## src/rtl/song_sequencer.sv

```systemverilog
// rtl/song_sequencer.sv - playback control: song index, play/pause state and player restart pulse
// Prioritised next/prev/keypad/end-of-song handling with four end-of-song modes; all outputs registered.
module song_sequencer #(
  parameter int NUM_SONGS = 4,
  parameter int SONG_W    = $clog2(NUM_SONGS)
) (
  input  logic              clk,
  input  logic              reset,
  input  logic              play_button,
  input  logic              next_button,
  input  logic              prev_button,
  input  logic              select_valid,
  input  logic [SONG_W-1:0] select_song,
  input  logic [1:0]        mode,
  input  logic              song_done,
  output logic              play,
  output logic [SONG_W-1:0] song,
  output logic              reset_player
);

  typedef enum logic {
    PAUSED  = 1'b0,
    PLAYING = 1'b1
  } state_t;

  localparam logic [1:0] MODE_STOP         = 2'd0;
  localparam logic [1:0] MODE_ADVANCE      = 2'd1;
  localparam logic [1:0] MODE_REPEAT_ONE   = 2'd2;
  localparam logic [1:0] MODE_ONCE_THROUGH = 2'd3;

  localparam logic [SONG_W-1:0] LAST  = SONG_W'(NUM_SONGS - 1);
  localparam logic [SONG_W:0]   COUNT = (SONG_W + 1)'(NUM_SONGS);

  state_t            state;
  state_t            state_nx;
  logic [SONG_W-1:0] song_nx;
  logic [SONG_W-1:0] song_inc;
  logic [SONG_W-1:0] song_dec;
  logic              pulse_nx;
  logic              select_ok;

  // Explicit wrap compares so non-power-of-two song counts never reach an invalid index.
  assign song_inc  = (song == LAST) ? '0 : song + 1'b1;
  assign song_dec  = (song == '0) ? LAST : song - 1'b1;
  assign select_ok = select_valid && ({1'b0, select_song} < COUNT);

  always_ff @(posedge clk or negedge reset) begin
    if (!reset) begin
      state        <= PAUSED;
      song         <= '0;
      reset_player <= 1'b0;
    end else begin
      state        <= state_nx;
      song         <= song_nx;
      reset_player <= pulse_nx;
    end
  end

  always_comb begin
    state_nx = state;
    song_nx  = song;
    pulse_nx = 1'b0;
    if (select_ok) begin
      song_nx  = select_song;
      state_nx = PLAYING;
      pulse_nx = 1'b1;
    end else if (prev_button) begin
      song_nx  = song_dec;
      state_nx = PAUSED;
      pulse_nx = 1'b1;
    end else if (next_button) begin
      song_nx  = song_inc;
      state_nx = PAUSED;
      pulse_nx = 1'b1;
    end else if (song_done && state == PLAYING) begin
      pulse_nx = 1'b1;
      case (mode)
        MODE_STOP: begin
          song_nx  = song_inc;
          state_nx = PAUSED;
        end
        MODE_ADVANCE:    song_nx = song_inc;
        MODE_REPEAT_ONE: song_nx = song;
        MODE_ONCE_THROUGH: begin
          // Last song wraps to the first and stops rather than looping forever.
          if (song == LAST) begin
            song_nx  = '0;
            state_nx = PAUSED;
          end else begin
            song_nx  = song_inc;
          end
        end
        default: song_nx = song;
      endcase
    end else if (play_button) begin
      state_nx = (state == PLAYING) ? PAUSED : PLAYING;
    end
  end

  always_comb begin
    play = (state == PLAYING);
  end

endmodule

```

## config.mk

```make
export PLATFORM = asap7
export DESIGN_NAME = song_sequencer
export DESIGN_NICKNAME = d
export VERILOG_FILES = /design/src/rtl/song_sequencer.sv
export SDC_FILE = /design/constraint.sdc
export NUM_CORES = 1
export LEC_CHECK = 0
export BUFFER_PORTS_ARGS = -buffer_cell BUFx2_ASAP7_75t_R
export CORE_AREA = 1.5 1.5 5.6 5.8
export CORNER = BC
export DETAILED_ROUTE_END_ITERATION = 6
export DIE_AREA = 0 0 7.1 7.3
export SKIP_LAST_GASP = 1
export SLEW_MARGIN = 20
export SYNTH_ARGS = -nofsm -noshare
export SYNTH_HDL_FRONTEND = slang
export SYNTH_SLANG_ARGS = --single-unit
```

## constraint.sdc

```tcl
# times in ps, capacitances in fF
create_clock -name clk -period 405 [get_ports clk]
set_input_delay 0 -clock clk [delete_from_list [all_inputs] [get_ports clk]]
set_output_delay 0 -clock clk [all_outputs]
set_load 5 [all_outputs]
```

==> flow_summary.ini, run 1 <==
[setup_path]
r2r_slack_ps = 266
crit_chain = INVx4 -> OA211x2 -> AO221x1 -> AO21x1 -> BUFx2
critPathMaxFanout = 4
critPathArrivalTime_ps = 152
crit_cells = 5
slowest_stage = DFFASRHQNx1
crit_buf_inv = 2
rr_worst_depth = 5
cp-start-kind = flip-flop
critPathKind = flip-flop to flip-flop
crit_family = flip-flops
required_ps = 418
crit_start = play
r2r_end = play
crit_path_end_kind = flip-flop
crit_end = play
cpPeakStageDelay_ps = 52
reg2reg_from = play

[synth]
async_flop_share_pct = 100
synth_top_area_share_pct = 36.7
synth_area_leader_cell = DFFASRHQNx1
synth_warnings = 1
synth_common_cells = 8 x INVx1, 4 x DFFASRHQNx1, 3 x AO21x1, 3 x OR3x1, 2 x OA211x2
yosysMostFrequentCell = INVx1
synth_area_leaders = DFFASRHQNx1 37%, INVx1 8.5%, AO21x1 6.4%
synth-main-ff-cell = DFFASRHQNx1
syn_inst = 32
syn_area_sq_um = 4.13
seq_area_frac_synth_pct = 36.7
synth_cell_types = 17
synth-seq-cells = 4
avgSynthCellArea_sq_um = 0.129

[global_routing]
grt_util_all_layers_pct = 2.58
overflow = 0
grt_pass1_vias = 405
grt_pass1_wl_microns = 155
grt_max_degree = 6

[sta]
fin_ws_ps = 266
holdWs_ps = 2.64
rsz0062_at_grt = no
setup_tns_ps = 0
tightest_slew_ps = 36.6
slew_violations = 0
min_period_over_period_pct = 34.2
hold_violations = 0
max_freq_mhz = 7220
fin_skew_ps = 1.30
setup_viol = 0
period_needed_ps = 139
slew_headroom_pct = 88.6

[route]
drc = 0
wl_per_cell_microns = 1.08
firstDrtPassIters = 1
ant_nets = 0
wirelength_microns = 96
vias_per_cell = 4.18
vias = 372
dr.first_iter.drc_count = 0

[cts]
clk_pin_slew_ps = 8
cts-root-buf = BUFx2
htreeDepth = 1
cts.repair.resized = 0
cts_tree = done
cts_num_sinks = 4
postCtsHoldBufs = 7
cts_setup_buffers = 0
numCtsBuffers = 3
clock_latency_ps = 26
cts_max_path_buffers = 2

[worst_hold_path]
hold_class = input port to asynchronous set/reset pin

[final_layout]
drive_above_1_share_pct = 54.2
final_nets = 72
n_antenna_cell = 0
fillers = 102
final_area_sq_um = 6.88
syn2layout_area_growth_pct = 66.8

[power_and_ir_drop]
ir_drop_mv = 1.32
power.total_mw = 0.0536
p_leak_nw = 3.08
power_density_mw_per_mm2 = 7780

[place]
dp_slack_ps = 268
io_buffers = 14
gp_congestion = 0.463
place_hpwl_microns = 81.4
dpl_cell_area_sq_um = 6.15

[floorplanning]
rows = 15
dieArea_sq_um = 51.8
start_util_pct = 25.2
core_area_sq_um = 16.4
die_h_microns = 7.30
die_w_microns = 7.10
io_pins = 15

[job]
cap_violations = 0

[status]
run_status = finished, final reports clean
[cell families (layout without fill, tap and decap cells)]
logic type	Yosys count	in the layout	synth area share, %
xor gates and xnor gates	2	2	7.77
buffers and inverters	9	33	10.6
AOI/OAI and AO/OA	10	10	30.7
other	1	4	1.06
and+or+nand+nor	6	6	13.1
DFF	4	4	36.7
[power breakdown]
| group | leakage, nW | internal (mW) | switching [mW] |
|---|---|---|---|
| sequential | 0.489 | 0.0149 | 0.00165 |
| combinational | 2.46 | 0.0110 | 0.00978 |
| clock | 0.130 | 0.00976 | 0.00645 |
[registers in the layout, summed over array words and instances (netlist names)]
signal        count
play              1
reset_player      1
song              2
[worst register-to-register path, stage delays in order (launching register included)]
cell and delay [ps]:
DFFASRHQNx1 52, INVx4 10, OA211x2 20, AO221x1 17
AO21x1 13, BUFx2 13
[placed cells by master, fill, tap and decap left out, drive strengths merged, types with 2 or more instances in the layout]
cell type,netlist,final
TIEHI,1,4
AO21,3,3
OR3,3,3
OA211,2,2
BUF,0,24
INV,9,9
DFFASRHQN,4,4
[metrics by stage]
step	utilization (%)	instances
CTS	42.0	89
finish	42.0	89
detailed placement	37.5	79
global placement	37.5	79
global route	42.0	89
floorplan	-	35
[cell type report]
| class | count | area (sq um) | share of cell area [%] |
|---|---|---|---|
| Multi-Input combinational cell | 18 | 2.13 | 30.9 |
| Sequential cell | 4 | 1.52 | 22.0 |
| Timing Repair Buffer | 21 | 1.53 | 22.2 |
| Tap cell | 30 | 0.875 | 12.7 |
| Inverter | 9 | 0.437 | 6.36 |
| Clock buffer | 3 | 0.219 | 3.18 |
| Tie cell | 4 | 0.175 | 2.54 |
[worst min-delay path by stage]
stage                         start           end  slack [ps]  depth (start not counted)
final                         reset       song[1]           3                          4
after floorplan               reset          play         -17                          0
after global placement        reset  reset_player        -0.8                          1
after global routing          reset       song[1]           2                          4
after CTS                 song_done  reset_player           2                          3
after detailed placement      reset  reset_player        -0.5                          1
[routing by layer]
metal | vias up | GRT usage (%) | share of wire (%) | routed length, microns
M1 | 158 | - | - | -
M2 | 185 | 3.79 | 39 | 37
M3 | 18 | 4.48 | 40 | 38
M4 | 11 | 1.54 | 7.3 | 7
M5 | 0 | 3.22 | 14 | 13
M6 | 0 | 0 | 0 | 0
M7 | - | 0 | 0 | 0
Power figures use the tool's default switching activity.
==> run 2, diff against run 1 <==
Settings changed: ABC_AREA from default to 1.
Clock period 405 ps to 140 ps, I/O delays scaled along.
==> flow_summary.ini, run 2 <==
[place]
dp_slack_ps = 3.06
dp_cells = 92
dpl_cell_area_sq_um = 7.63
gp_congestion = 0.458
place_hpwl_microns = 91.2
io_buffers = 14

[setup_path]
cp-start-kind = flip-flop
slowest_stage = DFFASRHQNx1
critPathKind = flip-flop to flip-flop
path_common_cell = OA21x2
cpPeakStageDelay_ps = 51
crit_chain = INVx5 -> NAND2x2 -> OA21x2 -> NAND2x1 -> OA21x2
crit_family = flip-flops
required_ps = 151
critPathArrivalTime_ps = 148
crit_path_end_kind = flip-flop
critPathMaxFanout = 4
crit_buf_inv = 1

[global_routing]
grt_util_all_layers_pct = 2.93
grt_pass1_vias = 437
grt_max_degree = 6
overflow = 0
grt_pass1_wl_microns = 179

[synth]
syn_area_sq_um = 5.42
synth_compound_area_share_pct = 13.4
synth_comb_area_leader = simple AND/OR/NAND/NOR gates
synth_common_cells = 8 x INVx1, 5 x NAND2x1, 4 x AND2x2, 4 x DFFASRHQNx1, 4 x NOR2x1
syn_inst = 43
async_flop_share_pct = 100
synth_simple_gate_area_share_pct = 43.3
yosysMostFrequentCell = INVx1
synth_top_area_share_pct = 28.0
synthAdderAreaFrac_pct = 0
seq_area_frac_synth_pct = 28.0
synth_warnings = 1
synth-seq-cells = 4
synth-main-ff-cell = DFFASRHQNx1
synth-xor-area-share_pct = 6.18
synth_area_leader_cell = DFFASRHQNx1
synth_area_leaders = DFFASRHQNx1 28%, NAND3x1 8.9%, NAND2x1 8.1%
synth_cell_types = 17
avgSynthCellArea_sq_um = 0.126

[route]
firstDrtPassIters = 3
wirelength_microns = 97
vias_per_cell = 3.94
wl_per_cell_microns = 0.951
drc = 0
ant_nets = 0
vias = 402
dr.first_iter.drc_count = 6

[floorplanning]
start_util_pct = 33.1
io_pins = 15
die_w_microns = 7.10
rows = 15
dieArea_sq_um = 51.8
die_h_microns = 7.30
core_area_sq_um = 16.4

[status]
run_status = finished, final reports clean

[sta]
period_needed_ps = 136
slew_headroom_pct = 87.4
fin_skew_ps = 1.08
fin_ws_ps = 3.61
min_period_over_period_pct = 97.4
rsz0062_at_grt = yes
max_freq_mhz = 7330
setup_viol = 0
hold_violations = 0
holdWs_ps = 2.95
setup_tns_ps = 0
slew_violations = 0
tightest_slew_ps = 40.2

[cts]
numCtsBuffers = 3
cts_tree = done
cts.repair.resized = 0
cts-root-buf = BUFx2
clock_latency_ps = 25
cts_num_sinks = 4
cts_max_path_buffers = 2
clk_pin_slew_ps = 7
htreeDepth = 1

[power_and_ir_drop]
p_leak_nw = 4.54
ir_drop_mv = 5.34
comb_power_share_pct = 44.8
p_seq_share_pct = 29.3
power_density_mw_per_mm2 = 20900
power.total_mw = 0.175
switching_power_mw = 0.0641
netSwitchingFraction_pct = 36.7
intPower_mw = 0.110
clock_power_share_pct = 25.8

[final_layout]
syn2layout_area_growth_pct = 54.3
stdcell_count = 102
drive_above_1_share_pct = 52.8
final_nets = 85
final_area_sq_um = 8.37
regMostFlops = song
largest_register_ff_count = 2
n_antenna_cell = 0
fin_util_pct = 51.0
fillers = 103
final_common_cell = BUFx2
most-common-layout-cells = 23 x BUFx2, 8 x INVx1, 5 x NAND2x1

[worst_hold_path]
hold_class = input port to asynchronous set/reset pin

[job]
cap_violations = 0
-- run 2: cell count changes in the layout (fill, tap and decap cells not counted), sizes merged, moves of 2 or more --
cell,before,now
OA211,2,0
OR3,3,0
NAND3,0,3
BUF,24,26
AND2,1,4
NOR2,1,5
NAND2,0,7
-- run 2: worst paths after layout --
path | from | end | slack [ps] | cells past startpoint
worst min-delay path | reset | play | 3 | 4
worst max-delay path | play | song[0] | 4 | 5
min in group clk | select_valid | song[1] | 5 | 4
worst max register to register | play | song[0] | 4 | 5
max in group asynchronous | reset | song[0] | 126 | 4
worst min register to register | song[1] | song[1] | 64 | 3
-- run 2: per-layer routing --
metal / track usage [%] / vias up / wire length, microns
M1: - / 181 / -
M4: 0.811 / 10 / 10
M7: 0 / - / 0
M2: 5.84 / 188 / 36
M5: 3.65 / 0 / 13
M6: 0 / 0 / 0
M3: 4.48 / 23 / 37
-- run 2: worst reg2reg max path: stages, from the launching register on --
cell and delay [ps]:
DFFASRHQNx1 51, INVx5 10, NAND2x2 11, OA21x2 25, NAND2x1 9, OA21x2 16
-- run 2: kinds of logic after synthesis --
kind of cell | Yosys count
flip-flops | 4
XOR/XNOR | 2
other | 1
AND/OR/NAND/NOR | 20
buffers and inverters | 9
AO/OA/AOI/OAI | 7
-- run 2: timing repair --
action	in CTS	in global routing
hold endpoints to repair	6	0
setup buffers	0	1
endpoints found under the setup margin	0	3
hold buffers	6	0
-- run 2: power by group through the flow --
stage / clock network (mW) / registers, mW / logic [mW]
after global placement: 0 / 0.0518 / 0.0747
after floorplan: 0 / 0.0514 / 0.0516
final: 0.0451 / 0.0512 / 0.0783
after CTS: 0.0459 / 0.0514 / 0.0782
after detailed placement: 0 / 0.0519 / 0.0747
after global routing: 0.0487 / 0.0519 / 0.0825
-- run 2: layout make-up --
class,count,area [sq um],share of cell area [%]
flip-flops and latches,4,1.52,18.1
well taps,30,0.875,10.5
multi-input cells,29,3.41,40.8
repair buffers,23,1.72,20.6
tie cells,4,0.175,2.09
inverters,9,0.452,5.40
clock buffers,3,0.219,2.61
==> run 3, diff against run 2 <==
Settings changed: CELL_PAD_IN_SITES_DETAIL_PLACEMENT from default to 0, CELL_PAD_IN_SITES_GLOBAL_PLACEMENT from default to 1, PLACE_DENSITY_LB_ADDON from default to 0.1.
==> flow_summary.ini, run 3 (synthesized netlist as in run 2, its figures left out) <==
[cts]
clk_pin_slew_ps = 7
numCtsBuffers = 3
cts_tree = done
cts_num_sinks = 4
clock_latency_ps = 25
htreeDepth = 1
cts-root-buf = BUFx2
cts_max_path_buffers = 2

[route]
dr.first_iter.drc_count = 3
vias = 385
ant_nets = 0
wirelength_microns = 92
drc = 0
vias_per_cell = 3.85
firstDrtPassIters = 2
wl_per_cell_microns = 0.920

[final_layout]
n_antenna_cell = 0
largest_register_ff_count = 2
drive_above_1_share_pct = 51.4
regMostFlops = song
fillers = 105
syn2layout_area_growth_pct = 51.6
stdcell_count = 100
final_nets = 83
final_common_cell = BUFx2
most-common-layout-cells = 21 x BUFx2, 8 x INVx1, 5 x NAND2x1

[setup_path]
crit_chain = INVx5 -> NAND2x2 -> OA21x2 -> NAND2x1 -> OA21x2
required_ps = 151
slowest_stage = DFFASRHQNx1
path_common_cell = OA21x2
critPathArrivalTime_ps = 149
critPathKind = flip-flop to flip-flop
critPathMaxFanout = 4
cp-start-kind = flip-flop
crit_buf_inv = 1
crit_family = flip-flops
cpPeakStageDelay_ps = 52
crit_path_end_kind = flip-flop

[floorplanning]
core_area_sq_um = 16.4
rows = 15
dieArea_sq_um = 51.8
die_w_microns = 7.10
start_util_pct = 33.1
die_h_microns = 7.30
io_pins = 15

[sta]
fin_skew_ps = 0.794
slew_headroom_pct = 88.5
hold_violations = 0
rsz0062_at_grt = yes
min_period_over_period_pct = 98.8
tightest_slew_ps = 36.8
period_needed_ps = 138
slew_violations = 0
setup_viol = 0
max_freq_mhz = 7230
fin_ws_ps = 1.70

[global_routing]
grt_util_all_layers_pct = 2.51
grt_pass1_wl_microns = 159
grt_max_degree = 6
grt_pass1_vias = 391
overflow = 0

[power_and_ir_drop]
clock_power_share_pct = 25.4
power_density_mw_per_mm2 = 21000
ir_drop_mv = 5.21
p_seq_share_pct = 29.4
netSwitchingFraction_pct = 36.3
p_leak_nw = 4.38
comb_power_share_pct = 45.2
intPower_mw = 0.110
switching_power_mw = 0.0627

[place]
place_hpwl_microns = 87.3
dp_cells = 91
dp_slack_ps = 0.631
io_buffers = 14
gp_congestion = 0.488

[job]
cap_violations = 0

[worst_hold_path]
hold_class = input port to flip-flop

[status]
run_status = finished, final reports clean
[run 3: cell types whose count changed in the layout (fill, tap and decap cells not counted), sizes merged]
cell	before	now
BUF	26	24
[run 3: path summary, 6_finish.rpt]
check | startpoint | to | slack (ps) | cells past startpoint
max | play | song[0] | 2 | 5
min | select_song[1] | song[1] | 0.2 | 4
max reg2reg | play | song[0] | 2 | 5
min reg2reg | song[1] | song[1] | 64 | 3
max in group asynchronous | reset | play | 125 | 4
min in group asynchronous | reset | song[0] | 4 | 4
[run 3: final cells by class]
class | count | area, sq um | area share [%]
tap | 30 | 0.875 | 10.6
sequential | 4 | 1.52 | 18.4
inverter | 9 | 0.452 | 5.50
clock buffer | 3 | 0.219 | 2.66
timing repair buffer | 21 | 1.57 | 19.1
tie | 4 | 0.175 | 2.13
multi-input combinational | 29 | 3.41 | 41.5
[run 3: metal layers]
| layer | share of wire (%) | track usage, % | wire, microns | vias up |
|---|---|---|---|---|
| M5 | 4.3 | 1.95 | 4 | 0 |
| M6 | 0 | 0 | 0 | 0 |
| M1 | - | - | - | 177 |
| M7 | 0 | 0 | 0 | - |
| M3 | 43 | 4.22 | 40 | 17 |
| M2 | 39 | 4.99 | 36 | 184 |
| M4 | 11 | 1.30 | 10 | 7 |
[run 3: through the flow]
| step | setup TNS, ps | hold slack (ps) | area (sq um) | power (mW) | util, % |
|---|---|---|---|---|---|
| after detailed placement | 0 | -2.67 | 7.54 | 0.125 | 46.0 |
| after global placement | 0 | -2.44 | 7.54 | 0.125 | 46.0 |
| after floorplan | 0 | -16.9 | 5.55 | 0.103 | - |
| final | 0 | 0.154 | 8.22 | 0.173 | 50.1 |
| after global routing | -1.57 | 0.0251 | 8.22 | 0.180 | 50.1 |
| after CTS | 0 | 0.156 | 8.14 | 0.173 | 49.6 |
[run 3: power groups by stage]
stage	registers [mW]	logic (mW)	clock network, mW
after floorplan	0.0514	0.0516	0
after global placement	0.0515	0.0733	0
after detailed placement	0.0515	0.0733	0
after CTS	0.0510	0.0774	0.0444
after global routing	0.0514	0.0812	0.0474
final	0.0507	0.0780	0.0439
[run 3: worst reg2reg max path, stage delays in order (launching register included)]
cell and delay, ps:
DFFASRHQNx1 52, INVx5 11, NAND2x2 11, OA21x2 25, NAND2x1 10, OA21x2 16
[run 3: timing repair]
item / 4_1_cts / 5_1_grt
endpoints found under the setup margin: 1 / 2
endpoints found under the hold margin: 5 / 0
setup buffers: 1 / 1
pin swaps: 0 / 4
gates resized for setup: 0 / 0
hold buffers: 4 / 0
